==> config.mk <==
export PLATFORM = ihp-sg13g2
export DESIGN_NAME = pipeline_control_unit
export DESIGN_NICKNAME = d
export VERILOG_FILES = /design/src/rtl/mips_ctrl_pkg.sv /design/src/rtl/control_decode.sv /design/src/rtl/pipeline_control_unit.sv
export SDC_FILE = /design/constraint.sdc
export NUM_CORES = 1
export LEC_CHECK = 0
export ABC_CLOCK_PERIOD_IN_PS = 1450
export BUFFER_PORTS_ARGS = -buffer_cell sg13g2_buf_4
export CORE_MARGIN = 22
export CORE_UTILIZATION = 45
export CTS_CLUSTER_DIAMETER = 40
export DETAILED_ROUTE_END_ITERATION = 8
export PLACE_DENSITY = 0.78
export SYNTH_ARGS = -nofsm -noshare
export SYNTH_HDL_FRONTEND = slang
export SYNTH_SLANG_ARGS = --single-unit
==> constraint.sdc <==
create_clock -name clk -period 1.45 [get_ports clk]
set_input_delay 0.29 -clock clk [delete_from_list [all_inputs] [get_ports clk]]
set_output_delay 0.29 -clock clk [all_outputs]
set_load 0.01 [all_outputs]
==> src/rtl/mips_ctrl_pkg.sv <==
// Shared encodings for the pipeline control unit: opcodes, select codes,
// ALU function codes and the per-stage control words.
package mips_ctrl_pkg;

  localparam logic [4:0] XP_REG = 5'd26;
  localparam logic [4:0] RA_REG = 5'd31;

  localparam logic [5:0] OP_RTYPE  = 6'h00;
  localparam logic [5:0] OP_REGIMM = 6'h01;
  localparam logic [5:0] OP_J      = 6'h02;
  localparam logic [5:0] OP_JAL    = 6'h03;
  localparam logic [5:0] OP_BEQ    = 6'h04;
  localparam logic [5:0] OP_BNE    = 6'h05;
  localparam logic [5:0] OP_BLEZ   = 6'h06;
  localparam logic [5:0] OP_BGTZ   = 6'h07;
  localparam logic [5:0] OP_ADDI   = 6'h08;
  localparam logic [5:0] OP_ADDIU  = 6'h09;
  localparam logic [5:0] OP_SLTI   = 6'h0A;
  localparam logic [5:0] OP_SLTIU  = 6'h0B;
  localparam logic [5:0] OP_ANDI   = 6'h0C;
  localparam logic [5:0] OP_LUI    = 6'h0F;
  localparam logic [5:0] OP_LW     = 6'h23;
  localparam logic [5:0] OP_SW     = 6'h2B;

  localparam logic [5:0] FN_SLL  = 6'h00;
  localparam logic [5:0] FN_SRL  = 6'h02;
  localparam logic [5:0] FN_SRA  = 6'h03;
  localparam logic [5:0] FN_JR   = 6'h08;
  localparam logic [5:0] FN_JALR = 6'h09;
  localparam logic [5:0] FN_ADD  = 6'h20;
  localparam logic [5:0] FN_ADDU = 6'h21;
  localparam logic [5:0] FN_SUB  = 6'h22;
  localparam logic [5:0] FN_SUBU = 6'h23;
  localparam logic [5:0] FN_AND  = 6'h24;
  localparam logic [5:0] FN_OR   = 6'h25;
  localparam logic [5:0] FN_XOR  = 6'h26;
  localparam logic [5:0] FN_NOR  = 6'h27;
  localparam logic [5:0] FN_SLT  = 6'h2A;
  localparam logic [5:0] FN_SLTU = 6'h2B;

  typedef enum logic [2:0] {
    PC_PLUS4  = 3'd0,
    PC_BRANCH = 3'd1,
    PC_JUMP   = 3'd2,
    PC_JR     = 3'd3,
    PC_ILLOP  = 3'd4,
    PC_XADR   = 3'd5
  } pcsrc_e;

  typedef enum logic [1:0] {
    DST_RD = 2'd0,
    DST_RT = 2'd1,
    DST_RA = 2'd2,
    DST_XP = 2'd3
  } regdst_e;

  typedef enum logic [1:0] {
    WB_ALU  = 2'd0,
    WB_MEM  = 2'd1,
    WB_PC4  = 2'd2,
    WB_RSVD = 2'd3
  } memtoreg_e;

  typedef enum logic [3:0] {
    ALU_ADD  = 4'd0,
    ALU_SUB  = 4'd1,
    ALU_AND  = 4'd2,
    ALU_OR   = 4'd3,
    ALU_XOR  = 4'd4,
    ALU_NOR  = 4'd5,
    ALU_SLT  = 4'd6,
    ALU_SLTU = 4'd7,
    ALU_SLL  = 4'd8,
    ALU_SRL  = 4'd9,
    ALU_SRA  = 4'd10
  } alu_e;

  // Nested so each pipeline register holds exactly what its later stages consume.
  typedef struct packed {
    regdst_e   regdst;
    memtoreg_e memtoreg;
    logic      regwrite;
  } wb_ctrl_t;

  typedef struct packed {
    logic     memread;
    logic     memwrite;
    wb_ctrl_t wb;
  } mem_ctrl_t;

  typedef struct packed {
    logic      alusrc1;
    logic      alusrc2;
    alu_e      aluop;
    mem_ctrl_t mem;
  } pipe_ctrl_t;

  typedef struct packed {
    pcsrc_e     pcsrc;
    logic       extop;
    logic       luop;
    logic       is_branch;
    logic       illegal;
    pipe_ctrl_t pipe;
  } dec_t;

  localparam wb_ctrl_t WB_BUBBLE = '{regdst: DST_RD, memtoreg: WB_ALU, regwrite: 1'b0};
  localparam wb_ctrl_t WB_TRAP   = '{regdst: DST_XP, memtoreg: WB_PC4, regwrite: 1'b1};

  localparam mem_ctrl_t MEM_BUBBLE = '{memread: 1'b0, memwrite: 1'b0, wb: WB_BUBBLE};

  localparam pipe_ctrl_t PIPE_BUBBLE = '{alusrc1: 1'b0, alusrc2: 1'b0, aluop: ALU_ADD,
                                         mem: MEM_BUBBLE};
  localparam pipe_ctrl_t PIPE_TRAP   = '{alusrc1: 1'b0, alusrc2: 1'b0, aluop: ALU_ADD,
                                         mem: '{memread: 1'b0, memwrite: 1'b0, wb: WB_TRAP}};

  localparam dec_t DEC_NOP = '{pcsrc: PC_PLUS4, extop: 1'b0, luop: 1'b0, is_branch: 1'b0,
                               illegal: 1'b0, pipe: PIPE_BUBBLE};
  localparam dec_t DEC_ILLEGAL = '{pcsrc: PC_PLUS4, extop: 1'b0, luop: 1'b0, is_branch: 1'b0,
                                   illegal: 1'b1, pipe: PIPE_BUBBLE};

endpackage

==> src/rtl/control_decode.sv <==
// Purely combinational instruction -> control word decode; no gating by
// valid/stall/flush, which is applied by the caller.
module control_decode
  import mips_ctrl_pkg::*;
(
  input  logic [31:0] instr_i,
  output dec_t        dec_o
);

  logic [5:0] opcode;
  logic [5:0] funct;
  logic [4:0] rt;
  logic       unused_fields;
  dec_t       d;

  assign opcode        = instr_i[31:26];
  assign funct         = instr_i[5:0];
  assign rt            = instr_i[20:16];
  assign unused_fields = ^{instr_i[25:21], instr_i[15:6]};
  assign dec_o         = d;

  // Opcode/funct decode into selects and the control word carried down the pipe.
  always_comb begin
    d = DEC_NOP;
    case (opcode)
      OP_RTYPE: begin
        d.pipe.mem.wb.regwrite = 1'b1;
        case (funct)
          FN_ADD, FN_ADDU: d.pipe.aluop = ALU_ADD;
          FN_SUB, FN_SUBU: d.pipe.aluop = ALU_SUB;
          FN_AND:  d.pipe.aluop = ALU_AND;
          FN_OR:   d.pipe.aluop = ALU_OR;
          FN_XOR:  d.pipe.aluop = ALU_XOR;
          FN_NOR:  d.pipe.aluop = ALU_NOR;
          FN_SLT:  d.pipe.aluop = ALU_SLT;
          FN_SLTU: d.pipe.aluop = ALU_SLTU;
          FN_SLL: begin
            d.pipe.alusrc1 = 1'b1;
            d.pipe.aluop   = ALU_SLL;
          end
          FN_SRL: begin
            d.pipe.alusrc1 = 1'b1;
            d.pipe.aluop   = ALU_SRL;
          end
          FN_SRA: begin
            d.pipe.alusrc1 = 1'b1;
            d.pipe.aluop   = ALU_SRA;
          end
          FN_JR: begin
            d.pcsrc                = PC_JR;
            d.pipe.mem.wb.regwrite = 1'b0;
          end
          FN_JALR: begin
            d.pcsrc                = PC_JR;
            d.pipe.mem.wb.memtoreg = WB_PC4;
          end
          default: d = DEC_ILLEGAL;
        endcase
      end
      // Only bltz (rt == 0) is supported out of the REGIMM group.
      OP_REGIMM: begin
        if (rt == 5'd0) begin
          d.is_branch   = 1'b1;
          d.extop       = 1'b1;
          d.pipe.aluop  = ALU_SUB;
        end else begin
          d = DEC_ILLEGAL;
        end
      end
      OP_BEQ, OP_BNE, OP_BLEZ, OP_BGTZ: begin
        d.is_branch  = 1'b1;
        d.extop      = 1'b1;
        d.pipe.aluop = ALU_SUB;
      end
      OP_J: d.pcsrc = PC_JUMP;
      OP_JAL: begin
        d.pcsrc       = PC_JUMP;
        d.pipe.mem.wb = '{regdst: DST_RA, memtoreg: WB_PC4, regwrite: 1'b1};
      end
      OP_ADDI, OP_ADDIU, OP_SLTI, OP_SLTIU, OP_ANDI: begin
        d.extop        = (opcode != OP_ANDI);
        d.pipe.alusrc2 = 1'b1;
        d.pipe.mem.wb  = '{regdst: DST_RT, memtoreg: WB_ALU, regwrite: 1'b1};
        case (opcode)
          OP_SLTI:  d.pipe.aluop = ALU_SLT;
          OP_SLTIU: d.pipe.aluop = ALU_SLTU;
          OP_ANDI:  d.pipe.aluop = ALU_AND;
          default:  d.pipe.aluop = ALU_ADD;
        endcase
      end
      OP_LUI: begin
        d.luop         = 1'b1;
        d.pipe.alusrc2 = 1'b1;
        d.pipe.mem.wb  = '{regdst: DST_RT, memtoreg: WB_ALU, regwrite: 1'b1};
      end
      OP_LW: begin
        d.extop               = 1'b1;
        d.pipe.alusrc2        = 1'b1;
        d.pipe.mem.memread    = 1'b1;
        d.pipe.mem.wb         = '{regdst: DST_RT, memtoreg: WB_MEM, regwrite: 1'b1};
      end
      OP_SW: begin
        d.extop             = 1'b1;
        d.pipe.alusrc2      = 1'b1;
        d.pipe.mem.memwrite = 1'b1;
      end
      default: d = DEC_ILLEGAL;
    endcase
  end

endmodule

==> src/rtl/pipeline_control_unit.sv <==
// ID-stage control decode plus ID/EX, EX/MEM, MEM/WB control registers,
// bubble insertion on stall/flush, illegal-op trap and interrupt latching.
module pipeline_control_unit
  import mips_ctrl_pkg::*;
(
  input  logic        clk,
  input  logic        reset,
  input  logic [31:0] instruction,
  input  logic        id_valid,
  input  logic        branch_taken,
  input  logic        stall,
  input  logic        flush,
  input  logic        irq,
  input  logic        kernel_mode,
  output logic [2:0]  PCSrc,
  output logic        EXTOp,
  output logic        LUOp,
  output logic        ALUSrc1,
  output logic        ALUSrc2,
  output logic [3:0]  ALUOp,
  output logic        MemRead,
  output logic        MemWrite,
  output logic [1:0]  RegDst,
  output logic [1:0]  MemToReg,
  output logic        RegWrite,
  output logic        irq_ack
);

  dec_t       dec;
  pcsrc_e     pcsrc;
  pipe_ctrl_t idex_d, idex_q;
  mem_ctrl_t  exmem_q;
  wb_ctrl_t   memwb_q;
  logic       irq_pend_d, irq_pend_q;
  logic       id_live;
  logic       take_irq;
  logic       take_ill;

  control_decode u_decode (
    .instr_i (instruction),
    .dec_o   (dec)
  );

  // An ID instruction may only act when it is real, not held and not killed.
  assign id_live  = id_valid & ~stall & ~flush & ~reset;
  assign take_irq = id_live & (irq | irq_pend_q) & ~kernel_mode;
  assign take_ill = id_live & dec.illegal & ~take_irq;

  // PC select, ID/EX entry word and interrupt-pending update.
  always_comb begin
    pcsrc      = PC_PLUS4;
    idex_d     = PIPE_BUBBLE;
    irq_pend_d = irq_pend_q | irq;
    if (take_irq) begin
      pcsrc      = PC_XADR;
      idex_d     = PIPE_TRAP;
      irq_pend_d = 1'b0;
    end else if (take_ill) begin
      pcsrc  = PC_ILLOP;
      idex_d = PIPE_TRAP;
    end else if (id_live) begin
      idex_d = dec.pipe;
      if (dec.is_branch) begin
        pcsrc = branch_taken ? PC_BRANCH : PC_PLUS4;
      end else begin
        pcsrc = dec.pcsrc;
      end
    end else begin
      pcsrc = PC_PLUS4;
    end
  end

  // Stage control registers; reset drops every in-flight instruction.
  always_ff @(posedge clk) begin
    if (reset) begin
      idex_q     <= PIPE_BUBBLE;
      exmem_q    <= MEM_BUBBLE;
      memwb_q    <= WB_BUBBLE;
      irq_pend_q <= 1'b0;
    end else begin
      idex_q     <= idex_d;
      exmem_q    <= idex_q.mem;
      memwb_q    <= exmem_q.wb;
      irq_pend_q <= irq_pend_d;
    end
  end

  assign PCSrc    = pcsrc;
  assign EXTOp    = dec.extop & ~reset;
  assign LUOp     = dec.luop & ~reset;
  assign irq_ack  = take_irq;
  assign ALUSrc1  = idex_q.alusrc1;
  assign ALUSrc2  = idex_q.alusrc2;
  assign ALUOp    = idex_q.aluop;
  assign MemRead  = exmem_q.memread;
  assign MemWrite = exmem_q.memwrite;
  assign RegDst   = memwb_q.regdst;
  assign MemToReg = memwb_q.memtoreg;
  assign RegWrite = memwb_q.regwrite;

endmodule

==> ihp-sg13g2_excerpts/config.mk <==
# Some lines of ihp-sg13g2/config.mk
# The design's config.mk overrides what is set with ?=.
export DONT_USE_CELLS += \
sg13g2_lgcp_1 \
sg13g2_sighold \
sg13g2_slgcp_1 \
sg13g2_dfrbp_2
export MIN_ROUTING_LAYER    ?= Metal2
export MAX_ROUTING_LAYER    ?= Metal5
==> ihp-sg13g2_excerpts/tech.lef <==
# Some lines of ihp-sg13g2/lef/sg13g2_tech.lef
LAYER Metal1
  TYPE ROUTING ;
  DIRECTION HORIZONTAL ;
  PITCH 0.42 ;
  WIDTH 0.16 ;
END Metal1
LAYER Metal2
  TYPE ROUTING ;
  DIRECTION VERTICAL ;
  PITCH 0.48 ;
  WIDTH 0.20 ;
END Metal2
LAYER Metal3
  TYPE ROUTING ;
  DIRECTION HORIZONTAL ;
  PITCH 0.42 ;
  WIDTH 0.20 ;
END Metal3
LAYER Metal4
  TYPE ROUTING ;
  DIRECTION VERTICAL ;
  PITCH 0.48 ;
  WIDTH 0.20 ;
END Metal4
LAYER Metal5
  TYPE ROUTING ;
  DIRECTION HORIZONTAL ;
  PITCH 0.42 ;
  WIDTH 0.20 ;
END Metal5
# Some lines of ihp-sg13g2/lef/sg13g2_stdcell.lef
SITE CoreSite
  CLASS CORE ;
  SIZE 0.48 BY 3.78 ;
END CoreSite
==> ihp-sg13g2_excerpts/setRC.tcl <==
# Some lines of ihp-sg13g2/setRC.tcl
# kohm/um and pF/um, for estimates until the routed wires are extracted.
set_layer_rc -layer Metal2 -resistance 2.53519E-03 -capacitance 1.69121E-04
set_layer_rc -layer Metal3 -resistance 1.54329E-03 -capacitance 1.82832E-04
set_layer_rc -layer Metal4 -resistance 6.31424E-04 -capacitance 1.66454E-04
set_layer_rc -layer Metal5 -resistance 6.84051E-04 -capacitance 8.57431E-05
set_wire_rc -signal -resistance 2.07259E-03 -capacitance 1.73072E-04
set_wire_rc -clock -resistance 2.48603E-03 -capacitance 1.44812E-04
==> ihp-sg13g2_excerpts/cells.lib <==
/* Parts of the Liberty data used for synthesis and timing (excerpt, values as in the source).
   Cells: for some kinds of gate, the type with the most instances after synthesis of run 1. It also
   covers part of the worst setup path after synthesis of run 1. Delay tables are given for some
   arcs of that path, cut to the rows and columns near its slews and loads. The other tables are
   samples, cut to their first index points. Everything else is left out. */
/* ihp-sg13g2/lib/sg13g2_stdcell_typ_1p20V_25C.lib */
library (sg13g2_stdcell_typ_1p20V_25C) {
  delay_model : table_lookup;
  capacitive_load_unit (1,pf);
  leakage_power_unit : "1pW";
  time_unit : "1ns";
  voltage_unit : "1V";
  nom_temperature : 25;
  nom_voltage : 1.2;
  operating_conditions (sg13g2_stdcell_typ_1p20V_25C) {
    process : 1;
    temperature : 25;
    voltage : 1.2;
  }
  lu_table_template (TIMING_DELAY_7x7ds1) {
    variable_1 : input_net_transition;
    variable_2 : total_output_net_capacitance;
  }
  power_lut_template (passive_POWER_7x1ds1) {
    variable_1 : input_transition_time;
  }
  cell (sg13g2_a21oi_1) {
    area : 9.072;
    cell_leakage_power : 114.477;
    pin (Y) {
      direction : "output";
      function : "!((A1*A2)+B1)";
      timing () {
        related_pin : "A2";
        timing_sense : negative_unate;
        timing_type : combinational;
        cell_rise (TIMING_DELAY_7x7ds1) {
          index_1 ("0.0186, 0.0966, 0.174");
          index_2 ("0.001, 0.0234");
          values ( \
            "0.0549455, 0.186451", \
            "0.0831245, 0.219637", \
            "0.100136, 0.247476" \
          );
        }
      }
    }
    pin (A1) {
      direction : "input";
      capacitance : 0.00301392;
    }
    pin (A2) {
      direction : "input";
      capacitance : 0.00304949;
    }
    pin (B1) {
      direction : "input";
      capacitance : 0.00287829;
    }
  }
  cell (sg13g2_buf_4) {
    area : 14.5152;
    pin (X) {
      direction : "output";
      function : "A";
      timing () {
        related_pin : "A";
        timing_sense : positive_unate;
        timing_type : combinational;
        cell_fall (TIMING_DELAY_7x7ds1) {
          index_1 ("0.0186, 0.0966");
          index_2 ("0.001, 0.0936");
          values ( \
            "0.0624446, 0.126646", \
            "0.0998451, 0.165055" \
          );
        }
      }
    }
    pin (A) {
      direction : "input";
      capacitance : 0.00370215;
    }
  }
  cell (sg13g2_dfrbpq_1) {
    area : 48.9888;
    cell_leakage_power : 510.516;
    pin (Q) {
      direction : "output";
      function : "IQ";
    }
    pin (CLK) {
      direction : "input";
      capacitance : 0.00276968;
      internal_power () {
        rise_power (passive_POWER_7x1ds1) {
          index_1 ("0.0186, 0.0966, 0.174");
          values ( \
            "0.0110468, 0.0106605, 0.0106869" \
          );
        }
      }
    }
    pin (D) {
      direction : "input";
      capacitance : 0.00141962;
    }
    pin (RESET_B) {
      direction : "input";
      capacitance : 0.00508666;
    }
    ff (IQ,IQN) {
      clear : "RESET_B'";
      clocked_on : "CLK";
      next_state : "D";
    }
  }
  cell (sg13g2_nand2_1) {
    area : 7.2576;
    cell_leakage_power : 81.2456;
    pin (Y) {
      direction : "output";
      function : "!(A*B)";
    }
    pin (A) {
      direction : "input";
      capacitance : 0.00288593;
    }
    pin (B) {
      direction : "input";
      capacitance : 0.00297812;
    }
  }
  cell (sg13g2_nor2_1) {
    area : 7.2576;
    cell_leakage_power : 82.9235;
    pin (Y) {
      direction : "output";
      function : "!(A+B)";
    }
    pin (A) {
      direction : "input";
      capacitance : 0.00304068;
    }
    pin (B) {
      direction : "input";
      capacitance : 0.00291906;
    }
  }
  cell (sg13g2_nor4_2) {
    area : 21.7728;
    pin (Y) {
      direction : "output";
      function : "!(A+B+C+D)";
      timing () {
        related_pin : "D";
        timing_sense : negative_unate;
        timing_type : combinational;
        cell_rise (TIMING_DELAY_7x7ds1) {
          index_1 ("0.0186, 0.0966");
          index_2 ("0.001, 0.0468, 0.078");
          values ( \
            "0.0622659, 0.339914, 0.524625", \
            "0.0865372, 0.365531, 0.550956" \
          );
        }
      }
    }
    pin (A) {
      direction : "input";
      capacitance : 0.00575888;
    }
    pin (B) {
      direction : "input";
      capacitance : 0.00571716;
    }
    pin (C) {
      direction : "input";
      capacitance : 0.00567206;
    }
    pin (D) {
      direction : "input";
      capacitance : 0.00553397;
    }
  }
  cell (sg13g2_or4_1) {
    area : 14.5152;
    pin (X) {
      direction : "output";
      function : "(A+B+C+D)";
      timing () {
        related_pin : "A";
        timing_sense : positive_unate;
        timing_type : combinational;
        cell_fall (TIMING_DELAY_7x7ds1) {
          index_1 ("0.0186, 0.0966");
          index_2 ("0.001, 0.0234, 0.039");
          values ( \
            "0.186325, 0.273292, 0.314355", \
            "0.21251, 0.299456, 0.341238" \
          );
        }
      }
      timing () {
        related_pin : "D";
        timing_sense : positive_unate;
        timing_type : combinational;
        cell_fall (TIMING_DELAY_7x7ds1) {
          index_1 ("0.0186, 0.0966");
          index_2 ("0.001, 0.0234");
          values ( \
            "0.140717, 0.227439", \
            "0.166576, 0.253652" \
          );
        }
      }
    }
    pin (A) {
      direction : "input";
      capacitance : 0.00258785;
    }
    pin (B) {
      direction : "input";
      capacitance : 0.00249715;
    }
    pin (C) {
      direction : "input";
      capacitance : 0.00246439;
    }
    pin (D) {
      direction : "input";
      capacitance : 0.00238229;
    }
  }
}
# Use of the excerpt's cells after synthesis of run 1
[synth_cells_by_type]
columns = ["lib_cell", "n", "total_area_um2"]
rows = [
  ["dfrbpq_1", 26, 1273.7],
  ["a21oi_1", 18, 163.3],
  ["nor2_1", 17, 123.4],
  ["nand2_1", 7, 50.8],
  ["nor4_2", 3, 65.3],
  ["or4_1", 3, 43.5],
  ["buf_4", 1, 14.5],
  ["types not in the excerpt (22)", 78, 791.0],
  ["total", 153, 2525.6],
]

# Cell delays on the worst setup path before layout of run 1
# OpenSTA, ideal clock, no wires.
[synth_launch]
path_kind = "input to output"
port_arrival_ns = 0.2900
[synth_path_arcs]
columns = ["lib_cell", "pins", "edge_in_out", "input_transition_ns", "fanout", "load_cap_pF", "arc_delay_ns"]
rows = [
  ["buf_8", "A -> X", "fall -> fall", 0.0000, 10, 0.0294, 0.0641],
  ["or4_1", "A -> X", "fall -> fall", 0.0259, 1, 0.0036, 0.1987],
  ["buf_4", "A -> X", "fall -> fall", 0.0438, 7, 0.0218, 0.0890],
  ["or4_1", "D -> X", "fall -> fall", 0.0323, 3, 0.0114, 0.1855],
  ["nor4_2", "D -> Y", "fall -> rise", 0.0688, 3, 0.0091, 0.1270],
  ["nor2_1", "B -> Y", "rise -> fall", 0.1412, 1, 0.0030, 0.0578],
  ["a21oi_1", "A2 -> Y", "fall -> rise", 0.0409, 1, 0.0100, 0.1164],
]
[synth_path_end]
arrival_time_ns = 1.1286
required_ns = 1.1600
slack_ns = 0.0314

==> results of run 1 <==
-- through the flow --
| step | cells | area, sq um | TNS (ns) | total power, mW | worst slack (ns) |
|---|---|---|---|---|---|
| floorplan | 178 | 2710 | 0 | 1.06 | 0.0314 |
| global placement | 227 | 3300 | -0.0554 | 1.11 | -0.0328 |
| detailed placement | 227 | 3300 | -0.0922 | 1.12 | -0.0490 |
| CTS | 236 | 3420 | -0.0812 | 1.38 | -0.0418 |
| global route | 238 | 3450 | -0.359 | 1.43 | -0.123 |
| finish | 238 | 3450 | -0.162 | 1.38 | -0.0699 |
-- sequential cells by signal, indices dropped and copies added (netlist names) --
| signal | cells |
|---|---|
| irq_pend_q | 1 |
| MemToReg | 2 |
| MemWrite | 1 |
| RegWrite | 1 |
| ALUSrc2 | 1 |
| MemRead | 1 |
| RegDst | 2 |
| exmem_q | 5 |
| ALUOp | 4 |
| idex_q | 7 |
| ALUSrc1 | 1 |
-- placed cells by master, fill, tap and decap left out --
master    instances
nor4_1            7
or3_1             1
o21ai_1           6
a221oi_1          1
buf_1            20
nor2_2            1
and3_1            1
nand4_1           2
dfrbpq_1         26
or2_1             2
a21oi_2           1
a21o_1            3
and2_1            1
nor3_2            1
or4_1             3
buf_8             1
buf_4            48
tiehi            26
nor2_1           16
or2_2             1
nand2b_1          6
nand3_1           4
xor2_1            2
a21oi_1          18
nor3_1            2
nand2_1           7
a22oi_1           1
nor2b_2           1
buf_2             1
inv_1             9
nor4_2            4
nor2b_1          15
-- power by group --
group          internal (mW)  switching (mW)  total, mW
Sequential             0.976         0.00105      0.977
Combinational         0.0656          0.0705      0.136
Clock                  0.131           0.132      0.263
Total                   1.17           0.203       1.38
-- per-layer routing --
metal / routed length (microns) / GRT usage
Metal2: 2860 / 0.139
Metal4: 143 / 0
Metal5: 0 / 0
Metal3: 1910 / 0.0662
-- final cells by class --
class | instances | area, sq um | area share
clock inverter | 2 | 10.9 | 0.00315
clock buffer | 5 | 72.6 | 0.0210
inverter | 7 | 38.1 | 0.0110
tie | 26 | 189 | 0.0546
timing repair buffer | 65 | 802 | 0.232
sequential | 26 | 1270 | 0.369
multi-input combinational | 107 | 1070 | 0.309
-- what timing repair did --
action                                 4_1_cts  5_1_grt
pin swaps                                    2        5
endpoints found under the hold margin        0        0
setup buffers                                2        3
setup endpoints to repair                    3        4
gates resized for setup                      2        5
hold buffers                                 0        0
-- synth_stat cells (4+ instances only) --
library cell / n
dfrbpq_1: 26
a21oi_1: 18
nor2_1: 17
nor2b_1: 16
nor4_1: 8
inv_1: 7
nand2_1: 7
nand2b_1: 6
o21ai_1: 6
buf_1: 5
buf_8: 4
nand3_1: 4
-- cells by family after synthesis --
logic type / synth area share
other: 0.00287
AND/OR/NAND/NOR: 0.284
buffers and inverters: 0.0797
flip-flops: 0.504
XOR/XNOR: 0.0115
AO/OA/AOI/OAI: 0.117
-- path summary, 6_finish.rpt --
path                                      start  slack [ns]  depth (start not counted)           to
worst max-delay path            instruction[29]       -0.07                          7     PCSrc[0]
worst min-delay path                 exmem_q[2]        0.26                          1  MemToReg[1]
worst max register to register       irq_pend_q        0.42                          6    idex_q[6]
worst min register to register       exmem_q[2]        0.26                          1  MemToReg[1]
-- worst max-delay path: cells and delay by family --
family,cells,cell delay (ns)
simple gates,4,0.68
buf+inv,2,0.17
compound gates,1,0.09
==> run metrics, run 1 <==
Worst-path clk slew=0.04 ns; Die X=119 microns; fill cell count=285; CP cell instances=buf_8 -> or4_1 -> or4_1 -> nor4_2 -> nor2_1 -> a21oi_1 -> buf_4; area of the mapped netlist=0.00253 sq mm; crit-path max FO=3; CTS tree=built; CP Launch Type=input port; leak pwr=136 nW; WL/cell=20.7 microns; Area growth syn-to-layout=36.8%; Synth area leaders=dfrbpq_1 50%, a21oi_1 6.5%, nor2b_1 5.7%; Clock Latency Late Sink=0.19 ns; worst hold slack=0.263 ns; number of global-route vias before repair=1,233; status=finished, violations left; TritonCTS Sinks=26; Die H=119 microns; cell mode on critical path=or4_1; Final period util=1.05; sequential fraction of the synthesis area=0.504; gp weighted congestion=0.549; min cycle time layout=1.52 ns; Worst slew margin=0.912; routed vias=1,259; Tapcells=0; core area=0.00534 sq mm; Ports=59; Synth Warn #=1; Port Buf Inserts=43; largest net degree at the start of global routing=9; Total Wirelength=4.92 mm; row count=19; Worst Clk Skew=0.00287 ns; CTS max path bufs=2; max-cap viol count=0; Hold WC Path Type=flop to flop; Yosys top cell area share=0.504; crit path DAT=1.23 ns; initial antenna violation count=0; Pwr Density=398 mW/mm^2; Setup violations, final=4; critical path type=input port to primary output; Routed Antenna Nets=0; max-fanout violation count=0; peak supply drop=1220 uV; # nets final=278; Distinct cells, synth=29; Worst path slowest cell=or4_1; post-synth top area cell=dfrbpq_1; Post-Syn Instances=153; Final Slew Violations=0; CTS buffer count=5; root buffer cell=buf_4; DIE AREA=0.0141 sq mm; final worst slack=-0.0699 ns; CP required=1.16 ns; share of layout cells above drive strength 1=0.248; worst slew pin tran=0.219 ns; ant diodes=0; DP HPWL=4.15 mm; RSZ-0062 raised after global routing=true; Setup crit end kind=primary output; Highest Clock Rate=658 MHz; gr usage total=0.0489; Max stage delay on crit path=0.22 ns; Residual DRC=0; global-route wire length before repair=7.57 mm; synthesis-stage register bit count=26; H-tree depth=2; DRT Pass-1 Iters=4; Fin. Hold Viols=0; syn avg cell area=16.5 sq um; Starting Density=0.473; Final Util=0.647; remaining global-route overflow=0; vias per inst=5.29; DRT iter0 DRCs=133; failing checks=setup timing; Synth Flop Type=dfrbpq_1
(Power assumes the default switching activity.)
==> run 2, diff against run 1 <==
--- a/config.mk
+++ b/config.mk
@@ -8,10 +8,10 @@
 export ABC_CLOCK_PERIOD_IN_PS = 1450
 export BUFFER_PORTS_ARGS = -buffer_cell sg13g2_buf_4
 export CORE_MARGIN = 22
-export CORE_UTILIZATION = 45
+export CORE_UTILIZATION = 50
 export CTS_CLUSTER_DIAMETER = 40
 export DETAILED_ROUTE_END_ITERATION = 8
-export PLACE_DENSITY = 0.78
+export PLACE_DENSITY = 0.85
 export SYNTH_ARGS = -nofsm -noshare
 export SYNTH_HDL_FRONTEND = slang
 export SYNTH_SLANG_ARGS = --single-unit
==> run metrics, run 2 (same netlist as run 1, synthesis figures left out) <==
worst slew pin tran=0.231 ns (+0.0115 ns); Cell Int Power=1.17 mW (+0.16%); max-fanout violation count=0 (unchanged); Worst path slowest cell=or4_1; share of layout cells above drive strength 1=0.231 (-0.0165); crit-path max FO=3 (unchanged); CTS max path bufs=2 (unchanged); cell mode on critical path=or4_1; Die H=115 microns (-3.2%); final worst slack=-0.0283 ns (+0.0416 ns); largest reg by FF count=idex_q; Power Total=1.38 mW (+0.40%); Final Cell Area=0.00349 sq mm (+1.0%); Setup violations, final=3 (-1); Seq. cell area=0.00127 sq mm (unchanged); failing checks=setup timing; WL/cell=20.4 microns (-1.3%); switch share=0.150 (+0.00211); CTS buffer count=5 (unchanged); setup_tns=-0.0466 ns (+0.116 ns); worst hold slack=0.255 ns (-0.00746 ns); Worst-path clk slew=0.04 ns (about the same); root buffer cell=buf_4; Total Wirelength=4.94 mm (+0.41%); row count=18 (-1); Worst slew margin=0.908 (-0.00461); crit path buf inv count=2 (unchanged); DP HPWL=4.13 mm (-0.27%); Final Util=0.727 (+0.0802); Clock Latency Late Sink=0.19 ns (about the same); CP Launch Type=input port; Routed Antenna Nets=0 (unchanged); largest net degree at the start of global routing=9 (unchanged); Highest Clock Rate=676 MHz (+2.8%); Max stage delay on crit path=0.22 ns (about the same); Die X=115 microns (-3.2%); vias per inst=5.24 (-1.0%); DRT Pass-1 Iters=4 (unchanged); global-route wire length before repair=7.98 mm (+5.3%); critical path type=input port to primary output; routed vias=1,267 (+0.64%); Sw Pwr=0.207 mW (+1.8%); Combinational Power Share=0.100 (about the same); remaining global-route overflow=0 (unchanged); Ports=59 (unchanged); leak pwr=105 nW (-22%); min cycle time layout=1.48 ns (-0.0416 ns); core area=0.00480 sq mm (-10%); Starting Density=0.526 (+0.0534); Hold WC Path Type=input port to flop; most common cell after layout, fill and taps aside=buf_4; Levels on crit path=7 (unchanged); TritonCTS Sinks=26 (unchanged); most frequent cells in the layout=47 x buf_4, 26 x dfrbpq_1, 26 x tiehi; gr usage total=0.0556 (+0.00668); initial antenna violation count=0 (unchanged); # nets final=282 (+1.4%); Worst Hold Depth=2 (+1); critical path's top delay family=simple AND/OR/NAND/NOR gates; crit path DAT=1.19 ns (-0.04 ns); Tapcells=0 (unchanged); DIE AREA=0.0132 sq mm (-6.4%); Setup crit end kind=primary output; CP cell instances=buf_16 -> or4_1 -> or4_1 -> nor4_2 -> nor2_1 -> a21oi_1 -> buf_4; H-tree depth=2 (unchanged); RSZ-0062 raised after global routing=true; Fin. Hold Viols=0 (unchanged); DRT iter0 DRCs=124 (-6.8%); CTS tree=built; gp weighted congestion=0.546 (-0.44%); Pwr Density=396 mW/mm^2 (-0.59%); CP required=1.16 ns (about the same); multi-input gate area in the final layout=0.00106 sq mm (-0.85%); Worst Clk Skew=0.00298 ns (+0.000112 ns); Port Buf Inserts=43 (unchanged); Reg power frac=0.707 (-0.003); post-cts hold buffer count=0 (unchanged); max FFs per register=7 (unchanged); fill cell count=225 (-21%); ant diodes=0 (unchanged); Worst R2R Path Depth=6 (unchanged); Final period util=1.02 (-0.0287); number of global-route vias before repair=1,291 (+4.7%); max-cap viol count=0 (unchanged); Clock power frac=0.193 (+0.002); Residual DRC=0 (unchanged); Final Slew Violations=0 (unchanged); Area growth syn-to-layout=38.1%; status=finished, violations left; dpl cell area=0.00331 sq mm (+0.22%); peak supply drop=1210 uV (-0.45%)
==> run 2: cell count changes in the layout (fill, tap and decap cells not counted), sizes merged <==
cell and delta:
buf +4
==> run 2: cell type report <==
cell class,instances,area share
Inverter,7,0.0109
Clock inverter,2,0.00312
Multi-Input combinational cell,107,0.304
Clock buffer,5,0.0208
Tie cell,26,0.0541
Sequential cell,26,0.365
Timing Repair Buffer,69,0.242
==> run 2: worst reg2reg max path, delay by kind of cell, from the launching register on <==
family                 cells  stage delay [ns]
AND/OR/NAND/NOR            5             0.62
flip-flops                 1             0.17
buffers and inverters      1             0.12
==> run 2: stage by stage <==
stage                     worst slack, ns  instances
after CTS                         -0.0277        242
after global placement            -0.0310        228
after detailed placement          -0.0465        228
after floorplan                    0.0314        178
after global routing              -0.0864        242
final                             -0.0283        242
==> run 2: per-layer routing <==
layer	track usage	share of wire	wire (microns)	vias up
Metal5	0	0	0	-
Metal3	0.0758	0.39	1920	52
Metal1	-	-	-	694
Metal2	0.157	0.56	2770	521
Metal4	0	0.049	242	0
==> run 2: power groups by stage <==
stage,clock [mW],sequential (mW),combinational (mW)
final,0.267,0.977,0.138
after global routing,0.307,0.975,0.152
after CTS,0.279,0.977,0.133
after detailed placement,0,0.990,0.131
after global placement,0,0.990,0.125
after floorplan,0,0.990,0.0707
==> run 2: final timing paths <==
path	endpoint	start	slack [ns]
min reg2reg	exmem_q[2]	idex_q[2]	0.26
min	irq_pend_q	reset	0.26
max reg2reg	idex_q[5]	irq_pend_q	0.41
max	PCSrc[0]	instruction[29]	-0.03
==> run 2: repair_timing <==
item	4_1_cts	5_1_grt
setup buffers	7	0
gates resized for setup	2	2
setup endpoints to repair	3	5
pin swaps	2	1
==> run 3, diff against run 2 <==
--- a/config.mk
+++ b/config.mk
@@ -12,6 +12,7 @@
 export CTS_CLUSTER_DIAMETER = 40
 export DETAILED_ROUTE_END_ITERATION = 8
 export PLACE_DENSITY = 0.85
+export SETUP_SLACK_MARGIN = 0.15
 export SYNTH_ARGS = -nofsm -noshare
 export SYNTH_HDL_FRONTEND = slang
 export SYNTH_SLANG_ARGS = --single-unit
==> run metrics, run 3 (same netlist as run 1, synthesis figures left out) <==
Metal4 routed WL=884 microns (+270%); CTS buffer count=5 (unchanged); leak pwr=97.2 nW (-7.7%); DIE AREA=0.0132 sq mm (unchanged); ant diodes=0 (unchanged); Die X=115 microns (unchanged); Reg-to-Reg Start=irq_pend_q; Routed Antenna Nets=0 (unchanged); Highest Clock Rate=634 MHz (-6.3%); initial antenna violation count=0 (unchanged); H-tree depth=2 (unchanged); share of layout cells above drive strength 1=0.282 (+0.0510); DRT iter0 DRCs=260 (+110%); vias per inst=5.86 (+12%); status=finished, violations left; Fin. Hold Viols=0 (unchanged); Worst Min Path Start=idex_q[4]; Metal2 wire length=3.30 mm (+19%); root buffer cell=buf_4; WL Metal3=2.38 mm (+24%); crit path DAT=1.64 ns (+0.45 ns); WL/cell=25.1 microns (+23%); Ports=59 (unchanged); RSZ-0062 raised after global routing=true; worst hold slack=0.264 ns (+0.00891 ns); failing checks=setup timing; Post-Place Worst Slack=-0.0638 ns (-0.0172 ns); Setup violations, final=5 (+2); crit-path max FO=4 (+1); number of global-route vias before repair=1,331 (+3.1%); Final period util=1.09 (+0.0686); core area=0.00480 sq mm (unchanged); Worst Clk Skew=0.00314 ns (+0.000157 ns); global-route wire length before repair=9.25 mm (+16%); DP HPWL=4.38 mm (+5.9%); CP required=1.52 ns (+0.36 ns); Die H=115 microns (unchanged); # nets final=302 (+7.1%); most frequent cells in the layout=41 x buf_4, 39 x buf_1, 26 x dfrbpq_1, 26 x tiehi, 15 x nor2b_1; post-cts hold buffer count=0 (unchanged); peak supply drop=1180 uV (-2.5%); Residual DRC=0 (unchanged); largest reg by FF count=idex_q; Tapcells=0 (unchanged); most common cell after layout, fill and taps aside=buf_4; Total Wirelength=6.57 mm (+33%); TritonCTS Sinks=26 (unchanged); max-cap viol count=0 (unchanged); CTS max path bufs=2 (unchanged); Pwr Density=375 mW/mm^2 (-5.3%); gp weighted congestion=0.549 (+0.53%); min cycle time layout=1.58 ns (+0.0995 ns); Port Buf Inserts=43 (unchanged); final worst slack=-0.128 ns (-0.0995 ns); remaining global-route overflow=0 (unchanged); critical path type=input port to flop; CTS tree=built; Worst-path clk slew=0.04 ns (about the same); Final Slew Violations=0 (unchanged); Area growth syn-to-layout=50.5%; max FFs per register=7 (unchanged); Worst slew margin=0.907 (-0.00104); Setup crit end kind=flop; DRT Pass-1 Iters=4 (unchanged); routed vias=1,535 (+21%); Clock Latency Late Sink=0.19 ns (about the same); gr usage total=0.0659 (+0.0104); Hold WC Path Type=flop to flop; Starting Density=0.526 (unchanged); largest net degree at the start of global routing=9 (unchanged); row count=18 (unchanged); CP Launch Point=instruction[5]; max-fanout violation count=0 (unchanged); worst slew pin tran=0.234 ns (+0.00262 ns); CP Launch Type=input port
==> run 3: changes by cell type in the layout (fill, tap and decap cells not counted), moves of 4 or more <==
cell	delta
nor2_2	+5
nor2_1	-5
buf_4	-6
buf_2	+6
buf_1	+14
buf_8	+4
==> run 3: what timing repair did <==
action | 4_1_cts | 5_1_grt
gates resized for setup | 15 | 14
setup buffers | 19 | 8
pin swaps | 10 | 9
setup endpoints to repair | 4 | 7
==> run 3: cell type report <==
class / instances / area [sq um]
repair buffers: 89 / 1100
tie cells: 26 / 189
inverters: 7 / 38.1
multi-input cells: 107 / 1120
clock buffers: 5 / 72.6
fillers: 179 / 1000
flip-flops and latches: 26 / 1270
clock inverters: 2 / 10.9
==> run 3: stage by stage <==
step / utilization / area [sq um] / total power [mW] / cells / TNS, ns
finish: 0.792 / 3800 / 1.43 / 262 / -0.366
global route: 0.792 / 3800 / 1.48 / 262 / -0.543
CTS: 0.759 / 3650 / 1.41 / 254 / -0.0354
detailed placement: 0.690 / 3310 / 1.12 / 228 / -0.0819
global placement: 0.690 / 3310 / 1.11 / 228 / -0.0323
floorplan: - / 2710 / 1.06 / 178 / 0
==> run 3: worst max-delay path: stages <==
cell     delay [ns]
buf_16         0.05
and2_1         0.10
buf_1          0.07
buf_1          0.07
buf_1          0.07
buf_1          0.07
buf_1          0.06
buf_1          0.06
buf_1          0.06
buf_1          0.06
buf_1          0.06
buf_1          0.06
buf_1          0.06
buf_1          0.07
buf_2          0.08
a21oi_2        0.03
o21ai_1        0.14
a22oi_1        0.12
nor2_2         0.07
==> run 3: path summary, 6_finish.rpt <==
| check | endpoint | slack (ns) | cells after the start |
|---|---|---|---|
| max reg2reg | ALUOp[0] | 0.36 | 6 |
| min | exmem_q[4] | 0.26 | 1 |
| max | ALUOp[1] | -0.13 | 19 |
| min reg2reg | exmem_q[4] | 0.26 | 1 |
==> run 3: routing by layer <==
| layer | up-vias | track usage | part of all wire |
|---|---|---|---|
| Metal4 | 0 | 0.00829 | 0.13 |
| Metal5 | - | 0 | 0 |
| Metal1 | 735 | - | - |
| Metal3 | 133 | 0.0820 | 0.36 |
| Metal2 | 667 | 0.189 | 0.50 |
==> run 3: power breakdown <==
group	total, mW	switching [mW]	internal [mW]
Clock	0.269	0.138	0.131
Sequential	0.977	0.000999	0.976
Combinational	0.180	0.0910	0.0886
